===== config.mk =====
export PLATFORM = asap7
export DESIGN_NAME = uart_rx_os
export DESIGN_NICKNAME = d
export VERILOG_FILES = /design/src/rtl/uart_pkg.sv /design/src/rtl/uart_bit_sync.sv /design/src/rtl/uart_rx_os.sv
export SDC_FILE = /design/constraint.sdc
export NUM_CORES = 1
export LEC_CHECK = 0
export BUFFER_PORTS_ARGS = -buffer_cell BUFx2_ASAP7_75t_R
export CORE_UTILIZATION = 60
export CORNER = BC
export DETAILED_ROUTE_END_ITERATION = 7
export GPL_ROUTABILITY_DRIVEN = 1
export MAX_ROUTING_LAYER = M5
export PLACE_DENSITY = 0.78
export SLEW_MARGIN = 20
export SYNTH_ARGS = -nofsm -noshare
export SYNTH_HDL_FRONTEND = slang
export SYNTH_SLANG_ARGS = --single-unit

===== constraint.sdc =====
# times in ps, capacitances in fF
create_clock -name clk -period 290 [get_ports clk]
set_input_delay 43.5 -clock clk [delete_from_list [all_inputs] [get_ports clk]]
set_output_delay 43.5 -clock clk [all_outputs]
set_load 1 [all_outputs]

===== src/rtl/uart_pkg.sv =====
// Shared UART definitions: receiver state encoding, default oversampling ratio
// and the parity helper used by both transmitter and receiver.
package uart_pkg;

   localparam int unsigned OVERSAMPLE_DEF = 16;
   localparam int unsigned PAR_MAX_W      = 32;

   typedef enum logic [2:0] {
      StIdle,
      StStart,
      StData,
      StParity,
      StStop
   } rx_state_e;

   // Returns the parity bit a transmitter appends; zero-extended data is harmless.
   function automatic logic parity_calc(input logic [PAR_MAX_W-1:0] data, input logic odd);
      return (^data) ^ odd;
   endfunction

endpackage


===== src/rtl/uart_bit_sync.sv =====
// Two-flop synchronizer for a single asynchronous bit with a configurable reset value.
module uart_bit_sync #(
   parameter logic RST_VAL = 1'b1
) (
   input  logic clk,
   input  logic rst,
   input  logic i_d,
   output logic o_q
);

   logic r_meta;
   logic r_sync;

   always_ff @(posedge clk) begin
      if (rst) begin
         r_meta <= RST_VAL;
         r_sync <= RST_VAL;
      end else begin
         r_meta <= i_d;
         r_sync <= r_meta;
      end
   end

   assign o_q = r_sync;

endmodule


===== src/rtl/uart_rx_os.sv =====
// Oversampling UART receiver on the system clock: start, D_WIDTH data bits LSB first,
// optional parity, one stop bit. Bits are sampled mid-period on os_tick enables.
module uart_rx_os
   import uart_pkg::*;
#(
   parameter int unsigned D_WIDTH    = 8,
   parameter int unsigned OVERSAMPLE = OVERSAMPLE_DEF,
   parameter bit          PARITY_EN  = 1'b1,
   parameter bit          PARITY_ODD = 1'b0
) (
   input  logic               clk,
   input  logic               rst,
   input  logic               os_tick,
   input  logic               RxD,
   output logic [D_WIDTH-1:0] Rx_Data,
   output logic               valid_rx,
   output logic               parity_error,
   output logic               stop_error,
   output logic               busy
);

   localparam int unsigned TW = $clog2(OVERSAMPLE);
   localparam int unsigned BW = $clog2(D_WIDTH + 1);
   localparam logic [TW-1:0] TICK_MID = TW'(OVERSAMPLE / 2 - 1);
   localparam logic [TW-1:0] TICK_END = TW'(OVERSAMPLE - 1);
   localparam logic [BW-1:0] BIT_LAST = BW'(D_WIDTH - 1);

   rx_state_e          r_state;
   rx_state_e          w_state_d;
   logic               w_line;
   logic [TW-1:0]      r_tick_cnt;
   logic [BW-1:0]      r_bit_cnt;
   logic [D_WIDTH-1:0] r_shift;
   logic               r_par_bit;
   logic [D_WIDTH-1:0] r_rx_data;
   logic               r_valid;
   logic               r_par_err;
   logic               r_stop_err;
   logic               w_tick_mid;
   logic               w_tick_end;
   logic               w_tick_clr;
   logic               w_tick_inc;
   logic               w_sample_data;
   logic               w_sample_par;
   logic               w_finish;
   logic               w_par_err;

   uart_bit_sync #(
      .RST_VAL (1'b1)
   ) u_sync (
      .clk (clk),
      .rst (rst),
      .i_d (RxD),
      .o_q (w_line)
   );

   assign w_tick_mid = (r_tick_cnt == TICK_MID);
   assign w_tick_end = (r_tick_cnt == TICK_END);

   always_ff @(posedge clk) begin
      if (rst) begin
         r_state <= StIdle;
      end else begin
         r_state <= w_state_d;
      end
   end

   always_comb begin
      w_state_d = r_state;
      if (os_tick) begin
         case (r_state)
            StIdle: begin
               if (!w_line) w_state_d = StStart;
            end
            StStart: begin
               // A line back high at mid start bit was only a glitch.
               if (w_tick_mid) w_state_d = w_line ? StIdle : StData;
            end
            StData: begin
               if (w_tick_end && (r_bit_cnt == BIT_LAST)) begin
                  if (PARITY_EN) w_state_d = StParity;
                  else           w_state_d = StStop;
               end
            end
            StParity: begin
               if (w_tick_end) w_state_d = StStop;
            end
            StStop: begin
               if (w_tick_end) w_state_d = StIdle;
            end
            default: w_state_d = StIdle;
         endcase
      end
   end

   always_comb begin
      w_tick_clr    = 1'b0;
      w_tick_inc    = 1'b0;
      w_sample_data = 1'b0;
      w_sample_par  = 1'b0;
      w_finish      = 1'b0;
      if (os_tick) begin
         case (r_state)
            StStart: begin
               w_tick_clr = w_tick_mid;
               w_tick_inc = !w_tick_mid;
            end
            StData: begin
               w_tick_clr    = w_tick_end;
               w_tick_inc    = !w_tick_end;
               w_sample_data = w_tick_end;
            end
            StParity: begin
               w_tick_clr   = w_tick_end;
               w_tick_inc   = !w_tick_end;
               w_sample_par = w_tick_end;
            end
            StStop: begin
               w_tick_clr = w_tick_end;
               w_tick_inc = !w_tick_end;
               w_finish   = w_tick_end;
            end
            default: w_tick_clr = 1'b1;
         endcase
      end
   end

   assign w_par_err = PARITY_EN ? (parity_calc(PAR_MAX_W'(r_shift), PARITY_ODD) ^ r_par_bit)
                                : 1'b0;

   always_ff @(posedge clk) begin
      if (rst) begin
         r_tick_cnt <= '0;
         r_bit_cnt  <= '0;
         r_shift    <= '0;
         r_par_bit  <= 1'b0;
         r_rx_data  <= '0;
         r_valid    <= 1'b0;
         r_par_err  <= 1'b0;
         r_stop_err <= 1'b0;
      end else begin
         r_valid <= w_finish;
         if (w_tick_clr) begin
            r_tick_cnt <= '0;
         end else if (w_tick_inc) begin
            r_tick_cnt <= r_tick_cnt + TW'(1);
         end
         if (r_state == StStart) begin
            r_bit_cnt <= '0;
         end else if (w_sample_data) begin
            r_bit_cnt <= r_bit_cnt + BW'(1);
         end
         // Right shift so the first bit on the wire lands in bit 0.
         if (w_sample_data) r_shift <= {w_line, r_shift[D_WIDTH-1:1]};
         if (w_sample_par)  r_par_bit <= w_line;
         if (w_finish) begin
            r_rx_data  <= r_shift;
            r_stop_err <= ~w_line;
            r_par_err  <= w_par_err;
         end
      end
   end

   assign Rx_Data      = r_rx_data;
   assign valid_rx     = r_valid;
   assign parity_error = r_par_err;
   assign stop_error   = r_stop_err;
   assign busy         = (r_state != StIdle);

endmodule

; Word level (Yosys, flattened, before mapping)
; Index checks and enable logic that the tools add are counted.
[op_classes]
n_eq_ne = 12
bitwise_logic = 2
n_shift = 0
muxes = 17
n_lt_le_gt_ge = 0
div = 0
n_mul = 0
n_reduce_logical = 10
addsub = 2
[ops]
columns = cell, n
row1 = 32-bit parity, 1
row2 = 3-bit 2-to-1 mux, 5
row3 = 3-bit one-hot mux with 5 select lines, 1
row4 = 2-bit inequality test (second input constant), 5
row5 = 4-bit by 1-bit adder with 4-bit output (second input constant), 2
row6 = 4-bit by 3-bit equality test with 1-bit output (second input constant), 2
row7 = 1-bit 2-to-1 mux, 8
row8 = 3-bit by 2-bit equality test with 1-bit output (second input constant), 2
row9 = 6-bit AND reduction, 1
row10 = 4-bit equality test (second input constant), 1
row11 = 1-bit one-hot mux with 2 select lines, 2
row12 = 2-bit OR reduction, 2
row13 = 3-bit by 1-bit equality test with 1-bit output (second input constant), 1
row14 = 3-bit equality test (second input constant), 1
row15 = 3-bit logical NOT, 1
row16 = 3-bit nonzero test, 1
row17 = 3-bit OR reduction, 1
row18 = 1-bit logical NOT, 2
row19 = 2-bit 2-to-1 mux, 1
row20 = 1-bit logical AND, 1
row21 = 1-bit inverter, 1
row22 = 1-bit XOR, 1
[totals]
ram_bits = 0
romBits = 0
latchBits = 0
output_inout_bits = 12
word_cells = 54
reg_bits = 33
n_memories = 0
input_bits = 4

; Longest topological paths before layout
; Gate-level depths: netlist (run 1).
[logic_depth]
word_depth = 5
depth_mapped = 7
ltp_nobuf = 5

; Cells and area by module
; Synthesis (run 1) repeated with hierarchy kept, for this count alone.
[hier_totals]
cells_unflattened = 181
hier_area_um2 = 23.532
[by_module_without_submodules]
columns = module, instances, area_each_um2, cells_per_inst, seq_area_each_um2
row1 = uart_rx_os, 1, 22.686, 175, 9.040
row2 = uart_bit_sync, 1, 0.846, 6, 0.583

; Worst setup path before layout (run 1)
; Ideal clock, no wire load.
[synth_timing]
path_type = reg2reg
from = register r_tick_cnt[1]
to = register r_bit_cnt[1]
period_less_slack_ps = 203.3
setup_time_ps = 15.0
required_time_ps = 275.0
stages_incl_launch_ff = 7
n_path_buf = 1
arrival_ps = 188.3
setup_slack_ps = 86.7
path_cell_list = DFFHQNx1 -> OR3x1 -> OR5x1 -> BUFx6f -> OR2x2 -> XOR2x2 -> AND2x2
[synth_between]
elab_chain_cells = 3
[synth_rtl]
columns = element, line_no
row1 = from (decl), uart_rx_os.sv:31  ; logic [TW-1:0] r_tick_cnt;
row2 = from (signal assigned), uart_rx_os.sv:146  ; r_tick_cnt <= r_tick_cnt + TW'(1);
row3 = 4-bit equality test, uart_rx_os.sv:58  ; assign w_tick_end = (r_tick_cnt == TICK_END);
row4 = 1-bit 2-to-1 mux, uart_rx_os.sv:103  ; case (r_state)
row5 = 1-bit 2-to-1 mux, uart_rx_os.sv:102  ; if (os_tick) begin
row6 = to (signal assigned), uart_rx_os.sv:151  ; r_bit_cnt <= r_bit_cnt + BW'(1);
row7 = to (decl), uart_rx_os.sv:32  ; logic [BW-1:0] r_bit_cnt;
; No other way between the ends.
; A chain may end at the register's enable or synchronous reset.

; Worst setup path in the final report (run 1)
[layout_timing]
from = register r_tick_cnt[0]
to = register r_shift[3]
[layout_between]
elab_chain_cells = 3
[layout_rtl]
columns = element, line_no
row1 = 4-bit equality test, uart_rx_os.sv:58
row2 = 1-bit 2-to-1 mux, uart_rx_os.sv:103
row3 = 1-bit 2-to-1 mux, uart_rx_os.sv:102
row4 = to (signal assigned), uart_rx_os.sv:154  ; if (w_sample_data) r_shift <= {w_line, r_shift[D_WIDTH-1:1]};
row5 = to (decl), uart_rx_os.sv:33  ; logic [D_WIDTH-1:0] r_shift;
; No other way between the ends.

==> qor.csv, run 1 <==
stage,metric,value,unit
run_status,run status,finished clean,
timing,setup ws final,79.33,ps
setup_path,cell family with most CP delay,simple AND/OR/NAND/NOR gates,
yosys,synth warn,1,
route,TritonRoute pass-1 iters,2,
clock_network,CTS Hold Buffers Added,0,
global_routing,Tot GR Track Use,8.850,%
route,M3 wire len,158,µm
route,ANT nets after route,0,
die,DIE HEIGHT,8.256,µm
setup_path,stages on the worst setup path,5,
setup_path,Worst Setup End Kind,flop,
die,I/O pin count,16,
setup_path,"reg-to-reg slack, setup",79,ps
timing,RSZ-0062 raised after global routing,false,
timing,Max Clk Rate,4.747,GHz
setup_path,CP Data Arrival Time,241,ps
global_routing,largest net degree at the start of global routing,23,
setup_path,Setup CP Type,reg -> reg,
clock_network,clock latency on the worst-skew pair,38,ps
timing,skew final,3.484,ps
setup_path,CP endpoint,r_shift[3],
layout,layout cell share with drive strength beyond 1,34.36,%
timing,Final Cycle Share,72.65,%
setup_path,Critical Path Fanout Max,16,
die,Core Box Area,36.89,µm²
setup_path,"Slowest-stage cell, CP",DFFHQNx1,
setup_path,reg2reg end,r_shift[3],
place,Port Buf Inserts,15,
clock_network,Clock Sink Count,33,
clock_network,CTS clock-pin slew for the worst setup and hold paths,21,ps
setup_path,Crit path largest cell delay,61,ps
global_routing,vias in the first global route,1361,
setup_path,Reg2Reg Depth,5,
timing,Tmin final,210.7,ps
yosys,"Seq/Total Area, Yosys",40.97,%
route,DRT M2 WL,143,µm
clock_network,Inserted Clock Buffers,5,
clock_network,clk buf depth,2,
setup_path,crit path launch,r_tick_cnt[0],
timing,final setup fails,0,
pwr,power after layout,283.5,µW
timing,Slew headroom,70.29,%
setup_path,R2R Path Start,r_tick_cnt[0],
yosys,area of the mapped netlist,23.49,µm²
route,M4 routed WL,20,µm
layout,area occupied by multi-input gates,11.71,µm²
pwr,Power Dens Cells,11000,nW/µm²
timing,setup TNS,0,ps
pwr,P_leak,16.53,nW
clock_network,CTS tree,built,
yosys,post-synth cell types,28,
min_path,worst hold path class,in -> reg,
yosys,Synth top area share,40.97,%
setup_path,worst path required time,320,ps
die,Die W,8.256,µm
clock_network,H-tree levels,2,
route,DR WL/cell,1.397,µm
route,WL final,334,µm
route,detailed-route DRC error count,0,
pwr,Max VDD drop,2.861,mV
timing,final-report hold violation count,0,
route,top layer in use,M5,
timing,Slew @ Worst Pin,95.06,ps
die,FP Rows,22,
clock_network,root buf cell,BUFx2,
die,Starting Density,63.68,%
layout,Antenna Cells,0,
place,DP HPWL,242.8,µm
global_routing,first-pass GRT wire length,584,µm
yosys,Synth Net Count,184,
route,drt via density,6.155,
setup_path,CP Cell Sequence,OR3x1 > OR5x1 > BUFx3 > NAND2x1 > OA211x2,
yosys,post-synth top area cell,DFFHQNx1,
run,Max Cap Violations,0,
layout,fill cell count,196,
place,setup slack at placement,76.81,ps
timing,"Slew Viols, Final",0,
place,routability cong.,0.5281,
clock_network,Post-CTS Setup Bufs,0,
yosys,synthesized area per cell,0.1305,µm²
layout,Layout Nets,198,
die,Die ar.,68.16,µm²
route,DR vias,1471,
yosys,#FFs+latches synth,33,
layout,FF+latch area,9.623,µm²
min_path,hold depth,2,
yosys,Post-Syn Instances,180,
route,Initial DRC Count,30,
yosys,Synth area leaders,"DFFHQNx1 41%, NAND2x1 9.3%, OA211x2 8.4%",
setup_path,CP startpoint kind,flop,
global_routing,Overflow after GRT,0,
layout,area grow syn2layout,9.747,%
setup_path,worst path bufs/invs,1,
clock_network,CTS resizes,0,
==> worst min path at each step <==
stage,start,endpoint
CTS,RxD,u_sync.r_meta
global placement,u_sync.r_meta,u_sync.o_q
floorplan,u_sync.r_meta,u_sync.o_q
detailed placement,u_sync.r_meta,u_sync.o_q
global route,RxD,u_sync.r_meta
finish,RxD,u_sync.r_meta
==> placed cells by master, fill, tap and decap left out, drive strengths merged, types with 5 or more instances in the layout <==
cell type	Yosys	final
AND2	5	5
AND3	6	6
AOI21	5	5
BUF	10	24
DFFHQN	33	33
INV	29	30
NAND2	25	25
NOR2	5	5
OA211	17	17
OR2	5	5
XNOR2	9	9
==> cell type report <==
type	instances	area share (%)
clock inverter	1	0.2828
sequential	33	37.33
tap	44	4.977
timing repair buffer	17	4.921
multi-input combinational	108	45.42
clock buffer	7	2.149
inverter	29	4.921
==> kinds of logic (layout without fill, tap and decap cells) <==
| logic type | count (synthesis) | after routing | share of synthesized area (%) |
|---|---|---|---|
| xor+xnor | 12 | 12 | 8.256 |
| simple gates | 59 | 59 | 23.28 |
| flops | 33 | 33 | 40.97 |
| compound gates | 37 | 37 | 18.31 |
| buf+inv | 39 | 54 | 9.187 |
==> synthesized netlist by cell type, drive strengths merged <==
cell,instances
DFFHQN,33
INV,29
NAND2,25
OA211,17
BUF,10
XNOR2,9
AND3,6
AND2,5
AOI21,5
NOR2,5
OR2,5
AO21,4
OA21,4
OR3,4
OR5,4
OAI21,3
XOR2,3
AND4,2
OR4,2
AO22,1
AO32,1
AOI211,1
AOI221,1
NOR3,1
==> per-layer routing <==
layer,track usage (%),vias up
M1,-,618
M2,15.51,790
M3,12.41,50
M4,2.150,13
M5,3.286,0
M6,-,0
M7,-,-
==> flip-flops by register name, summed over array words and instances, names as in the netlist <==
register       cells
r_state            3
r_par_bit          1
u_sync.r_meta      1
r_shift            8
stop_error         1
Rx_Data            8
r_bit_cnt          4
parity_error       1
r_tick_cnt         4
u_sync.o_q         1
valid_rx           1
==> per-stage QoR <==
stage	hold WS, ps	cells	cell area, µm²	util (%)
2_1_floorplan	30.38	180	23.49	-
6_report	18.41	239	25.78	69.88
3_3_place_gp	30.61	231	25.15	68.18
3_5_place_dp	31.20	231	25.15	68.18
4_1_cts	17.45	239	25.78	69.88
5_1_grt	15.77	239	25.78	69.88
==> power by group <==
| group | total [mW] | switching, mW | internal (mW) |
|---|---|---|---|
| logic | 0.0140 | 0.00912 | 0.00484 |
| clock network | 0.0966 | 0.0590 | 0.0377 |
| registers | 0.173 | 0.00155 | 0.171 |
| total | 0.283 | 0.0696 | 0.214 |
Note: power is estimated with default switching activity, not from simulation.
==> inputs of run 2 (changes only) <==
ABC_AREA = 1   (was default)
CORE_UTILIZATION = 59   (was 60)
PLACE_DENSITY = 0.76   (was 0.78)
clock period = 210 ps   (was 290 ps; I/O delays follow)
==> run 2 against run 1 <==
  * Cell count up 12%
  * Die area rose by 10%
  * Wire length up 10%
  * Maximum frequency rose by 4.6%
  * First-iteration DRC count fell by 57%
  * Critical endpoint is now Rx_Data[4]
  * Largest cell class unchanged
==> qor.csv, run 2 <==
stage,metric,value,unit,change
die,Core Box Area,43.04,µm²,was 36.89 µm²
min_path,worst hold path class,in -> reg,,unchanged
timing,Hold Slack,5.628,ps,was 18.41 ps
clock_network,CTS Hold Buffers Added,0,,unchanged
layout,final core utilization,67.24,%,was 69.88%
timing,Max Clk Rate,4.964,GHz,was 4.747 GHz
run_status,run status,finished clean,,unchanged
yosys,synth warn,1,,unchanged
yosys,#FFs+latches synth,33,,unchanged
layout,fill cell count,233,,was 196
route,TritonRoute pass-1 iters,3,,was 2
place,DP HPWL,288.6,µm,was 242.8 µm
yosys,largest family of logic cells by synthesized area,compound AO/OA/AOI/OAI gates,,was simple AND/OR/NAND/NOR gates
yosys,area of the mapped netlist,26.24,µm²,was 23.49 µm²
yosys,"Seq/Total Area, Yosys",36.67,%,was 40.97%
timing,Slew headroom,77.70,%,was 70.29%
die,Starting Density,60.98,%,was 63.68%
yosys,Commonest cells post-synth,"34 x INVx1, 33 x DFFHQNx1, 24 x AOI21x1",,"was 33 x DFFHQNx1, 29 x INVx1, 25 x NAND2x1"
timing,final-report hold violation count,0,,unchanged
setup_path,crit path launch,r_tick_cnt[0],,unchanged
route,ANT nets after route,0,,unchanged
min_path,hold depth,2,,unchanged
yosys,fraction of registers with async set/reset,0,%,unchanged
yosys,synthesized area per cell,0.1306,µm²,was 0.1305 µm²
layout,"commonest cells after routing, fill and taps aside","34 x INVx1, 33 x DFFHQNx1, 24 x AOI21x1",,"was 33 x DFFHQNx1, 29 x INVx1, 25 x NAND2x1"
run,Max Cap Violations,0,,unchanged
yosys,Synth top area share,36.67,%,was 40.97%
timing,skew final,3.582,ps,was 3.484 ps
layout,Finished Layout Cells,268,,was 239
route,DRT M2 WL,142,µm,was 143 µm
die,Die W,8.669,µm,was 8.256 µm
setup_path,"reg-to-reg slack, setup",9,ps,was 79 ps
route,DR WL/cell,1.377,µm,was 1.397 µm
clock_network,H-tree levels,2,,unchanged
yosys,most common cell in the netlist,INVx1,,was DFFHQNx1
setup_path,R2R Path Start,r_tick_cnt[0],,unchanged
pwr,Max VDD drop,2.528,mV,was 2.861 mV
timing,final setup fails,0,,unchanged
yosys,Synth Net Count,205,,was 184
timing,RSZ-0062 raised after global routing,false,,unchanged
setup_path,CP endpoint,Rx_Data[4],,was r_shift[3]
clock_network,Clock Sink Count,33,,unchanged
setup_path,Reg2Reg Depth,6,,was 5
route,WL final,369,µm,was 334 µm
yosys,simple-gate area share of the yosys netlist,22.94,%,was 23.28%
global_routing,largest net degree at the start of global routing,25,,was 23
clock_network,clk buf depth,2,,unchanged
timing,Tmin final,201.4,ps,was 210.7 ps
timing,setup TNS,0,ps,unchanged
clock_network,CTS resizes,0,,unchanged
layout,"commonest non-fill, non-tap cell in the layout",INVx1,,was DFFHQNx1
setup_path,worst path required time,236,ps,was 320 ps
die,DIE HEIGHT,8.669,µm,was 8.256 µm
die,Die ar.,75.15,µm²,was 68.16 µm²
layout,Layout Nets,223,,was 198
timing,"Slew Viols, Final",0,,unchanged
setup_path,Critical Path Fanout Max,18,,was 16
yosys,post-synth cell types,25,,was 28
route,M4 routed WL,16,µm,was 20 µm
yosys,Post-Syn Instances,201,,was 180
clock_network,Post-CTS Setup Bufs,0,,unchanged
clock_network,CTS clock-pin slew for the worst setup and hold paths,23,ps,was 21 ps
timing,Final Cycle Share,95.93,%,was 72.65%
timing,Slew @ Worst Pin,71.37,ps,was 95.06 ps
layout,Antenna Cells,0,,unchanged
die,FP Rows,24,,was 22
pwr,Power Dens Cells,14560,nW/µm²,was 11000 nW/µm²
setup_path,CP Data Arrival Time,227,ps,was 241 ps
clock_network,CTS tree,built,,unchanged
setup_path,CP startpoint kind,flop,,unchanged
place,Port Buf Inserts,15,,unchanged
global_routing,Overflow after GRT,0,,unchanged
route,DR vias,1535,,was 1471
place,cell count after placement,260,,was 231
route,M3 wire len,199,µm,was 158 µm
min_path,hold_sp,RxD,,unchanged
yosys,Adder-Cell Fraction of Synth Area,0,%,unchanged
yosys,dominant synthesized flop cell,DFFHQNx1,,unchanged
layout,layout cell share with drive strength beyond 1,26.82,%,was 34.36%
die,I/O pin count,16,,unchanged
yosys,Compound-Gate Fraction of Synth Area,25.22,%,was 18.31%
route,Initial DRC Count,13,,was 30
pwr,P_leak,17.36,nW,was 16.53 nW
yosys,post-synth top area cell,DFFHQNx1,,unchanged
route,drt via density,5.728,,was 6.155
clock_network,clock latency on the worst-skew pair,38,ps,about the same
route,detailed-route DRC error count,0,,unchanged
setup_path,reg2reg end,Rx_Data[4],,was r_shift[3]
place,routability cong.,0.5879,,was 0.5281
global_routing,Tot GR Track Use,8.670,%,was 8.850%
global_routing,first-pass GRT wire length,652,µm,was 584 µm
clock_network,root buf cell,BUFx2,,unchanged
global_routing,vias in the first global route,1575,,was 1361
setup_path,Worst Setup End Kind,flop,,unchanged
yosys,XOR/XNOR share of the synthesized area,6.111,%,was 8.256%
layout,area grow syn2layout,10.28,%,was 9.747%
setup_path,Setup CP Type,reg -> reg,,unchanged
clock_network,Inserted Clock Buffers,5,,unchanged
yosys,Synth area leaders,"DFFHQNx1 37%, AOI21x1 11%, NAND2x1 6.7%",,"was DFFHQNx1 41%, NAND2x1 9.3%, OA211x2 8.4%"
## run 2: cell types whose count changed after synthesis, sizes merged, moves of 5 or more
| cell | previous run | this run |
|---|---|---|
| NAND3 | 0 | 5 |
| AOI211 | 1 | 9 |
| AOI21 | 5 | 24 |
| OA21 | 4 | 10 |
| INV | 29 | 37 |
| OA211 | 17 | 0 |
| XNOR2 | 9 | 3 |
| NOR2 | 5 | 18 |
## run 2: critical path: stages (launching register included)
cell and delay, ps:
DFFHQNx1 51, NOR2x2 21, NAND3x2 20, NOR2x2 23, NAND2x2 41, NOR2x1 15
AOI211x1 12
## run 2: area by class of cell
type | count | area (µm²) | share of cell area (%)
clock buffers | 6 | 0.5978 | 2.065
clock inverters | 2 | 0.1458 | 0.5038
inverters | 37 | 1.662 | 5.743
multi-input cells | 125 | 14.24 | 49.22
flip-flops and latches | 33 | 9.623 | 33.25
well taps | 48 | 1.400 | 4.836
repair buffers | 17 | 1.268 | 4.383
## run 2: logic make-up after synthesis
kind of cell    after synthesis
compound gates               55
xor+xnor                     10
buf+inv                      43
flops                        33
simple gates                 60
## run 2: worst min-delay path by stage
stage,endpoint,slack (ps)
global route,u_sync.r_meta,3
global placement,u_sync.o_q,31
finish,u_sync.r_meta,6
CTS,u_sync.r_meta,4
floorplan,u_sync.o_q,30
detailed placement,u_sync.o_q,31
## run 2: report_power, final
group	internal [mW]	switching (mW)	leakage, nW	total [mW]
clock	0.0694	0.0876	0.544	0.157
sequential	0.236	0.00148	5.39	0.238
combinational	0.00801	0.0186	11.4	0.0266
total	0.314	0.108	17.4	0.421
## run 2: metal layers
layer,track usage [%],part of all wire [%]
M7,-,0
M6,-,0
M4,2.593,4.3
M3,14.47,54
M2,12.74,38
M5,2.432,3.0
## run 2: per-stage QoR
step	power, mW	cell area, µm²	worst slack, ps
floorplan	0.2708	26.24	24.87
global placement	0.2741	28.20	17.78
detailed placement	0.2743	28.20	15.10
CTS	0.4230	28.94	10.28
global route	0.4312	28.94	2.144
finish	0.4215	28.94	8.555
==> inputs of run 3 (changes only) <==
RECOVER_POWER = 100   (was default)
==> run 3 against run 2 <==
  * Largest cell class unchanged
  * Register-to-register slack hardly changed
  * Flip-flop and latch count stayed put
  * Setup slack better by 0.32 ps
  * Clock skew stayed put
  * Largest power group unchanged
==> qor.csv, run 3 (synthesized netlist as in run 2, its figures left out) <==
stage,metric,value,unit,change
setup_path,Setup CP Type,reg -> reg,,unchanged
global_routing,Overflow after GRT,0,,unchanged
die,Core Box Area,43.04,µm²,unchanged
route,WL final,369,µm,unchanged
setup_path,Worst Setup End Kind,flop,,unchanged
timing,Hold Slack,5.628,ps,unchanged
global_routing,largest net degree at the start of global routing,25,,unchanged
timing,Slew @ Worst Pin,101.1,ps,was 71.37 ps
die,FP Rows,24,,unchanged
setup_path,crit path launch,r_tick_cnt[0],,unchanged
setup_path,worst path bufs/invs,0,,unchanged
setup_path,Critical Path Fanout Max,18,,unchanged
place,setup slack at placement,15.10,ps,unchanged
clock_network,CTS resizes,0,,unchanged
clock_network,clock latency on the worst-skew pair,38,ps,about the same
place,routability cong.,0.5879,,unchanged
die,Starting Density,60.98,%,unchanged
setup_path,R2R Path Start,r_tick_cnt[0],,unchanged
die,I/O pin count,16,,unchanged
route,DRT M2 WL,142,µm,unchanged
route,M4 routed WL,16,µm,unchanged
setup_path,"Slowest-stage cell, CP",DFFHQNx1,,unchanged
setup_path,CP Data Arrival Time,227,ps,about the same
clock_network,Inserted Clock Buffers,5,,unchanged
place,Placement Cell Area,28.20,µm²,unchanged
route,ANT nets after route,0,,unchanged
die,Die W,8.669,µm,unchanged
setup_path,Crit path largest cell delay,51,ps,about the same
die,Die ar.,75.15,µm²,unchanged
route,drt via density,5.728,,unchanged
timing,final setup fails,0,,unchanged
route,DR vias,1535,,unchanged
place,cell count after placement,260,,unchanged
timing,Slew headroom,68.40,%,was 77.70%
timing,skew final,3.582,ps,unchanged
timing,Tmin final,201.1,ps,was 201.4 ps
layout,final instance area,28.93,µm²,was 28.94 µm²
route,Initial DRC Count,13,,unchanged
layout,Layout Nets,223,,unchanged
clock_network,CTS Hold Buffers Added,0,,unchanged
pwr,power after layout,421.3,µW,was 421.5 µW
route,M3 wire len,199,µm,unchanged
min_path,hold_sp,RxD,,unchanged
route,TritonRoute pass-1 iters,3,,unchanged
layout,"commonest cells after routing, fill and taps aside","34 x INVx1, 33 x DFFHQNx1, 24 x AOI21x1",,unchanged
timing,RSZ-0062 raised after global routing,false,,unchanged
run,Max Cap Violations,0,,unchanged
place,Port Buf Inserts,15,,unchanged
layout,layout cell share with drive strength beyond 1,26.82,%,unchanged
global_routing,Tot GR Track Use,8.670,%,unchanged
timing,Max Clk Rate,4.972,GHz,was 4.964 GHz
setup_path,CP startpoint kind,flop,,unchanged
clock_network,H-tree levels,2,,unchanged
run_status,run status,finished clean,,unchanged
global_routing,first-pass GRT wire length,652,µm,unchanged
layout,"commonest non-fill, non-tap cell in the layout",INVx1,,unchanged
pwr,P_leak,17.34,nW,was 17.36 nW
clock_network,CTS clock-pin slew for the worst setup and hold paths,23,ps,about the same
clock_network,Clock Sink Count,33,,unchanged
timing,final-report hold violation count,0,,unchanged
setup_path,worst path required time,236,ps,about the same
layout,final core utilization,67.21,%,was 67.24%
timing,"Slew Viols, Final",0,,unchanged
layout,Finished Layout Cells,268,,unchanged
layout,area grow syn2layout,10.22,%,was 10.28%
timing,setup TNS,0,ps,unchanged
place,DP HPWL,288.6,µm,unchanged
global_routing,vias in the first global route,1575,,unchanged
pwr,Max VDD drop,2.528,mV,about the same
clock_network,Post-CTS Setup Bufs,0,,unchanged
timing,setup ws final,8.876,ps,was 8.555 ps
die,DIE HEIGHT,8.669,µm,unchanged
pwr,Power Dens Cells,14560,nW/µm²,about the same
clock_network,CTS tree,built,,unchanged
clock_network,clk buf depth,2,,unchanged
layout,Antenna Cells,0,,unchanged
setup_path,cell family with most CP delay,simple AND/OR/NAND/NOR gates,,unchanged
timing,Final Cycle Share,95.77,%,was 95.93%
route,detailed-route DRC error count,0,,unchanged
clock_network,root buf cell,BUFx2,,unchanged
setup_path,cell mode on critical path,NOR2x2,,unchanged
setup_path,CP Cell Sequence,NOR2x2 > NAND3x2 > NOR2x2 > NAND2x2 > NOR2x1 > AOI211x1,,unchanged
min_path,worst hold path class,in -> reg,,unchanged
route,DR WL/cell,1.377,µm,unchanged
[run 3: metal layers]
| metal | share of wire (%) | vias up | GRT usage (%) |
|---|---|---|---|
| M1 | - | 675 | - |
| M6 | 0 | 0 | - |
| M5 | 3.0 | 0 | 2.432 |
| M4 | 4.3 | 18 | 2.593 |
| M3 | 54 | 42 | 14.47 |
| M7 | 0 | - | - |
| M2 | 38 | 800 | 12.74 |
[run 3: final timing paths]
check        slack [ps]             to  cells after the start
max reg2reg           9     Rx_Data[4]                      6
min                   6  u_sync.r_meta                      2
max                   9     Rx_Data[4]                      6
min reg2reg          32     u_sync.o_q                      1
[run 3: power by group]
part	leakage [nW]	internal, mW	switching, mW
Clock	0.544	0.0694	0.0876
Combinational	11.4	0.00786	0.0186
Sequential	5.39	0.236	0.00148
Total	17.3	0.314	0.108
[run 3: area by class of cell]
type	instances	area, µm²
inverters	37	1.662
fillers	234	14.11
multi-input cells	125	14.24
clock inverters	2	0.1458
clock buffers	6	0.5978
flip-flops and latches	33	9.623
repair buffers	17	1.254
well taps	48	1.400
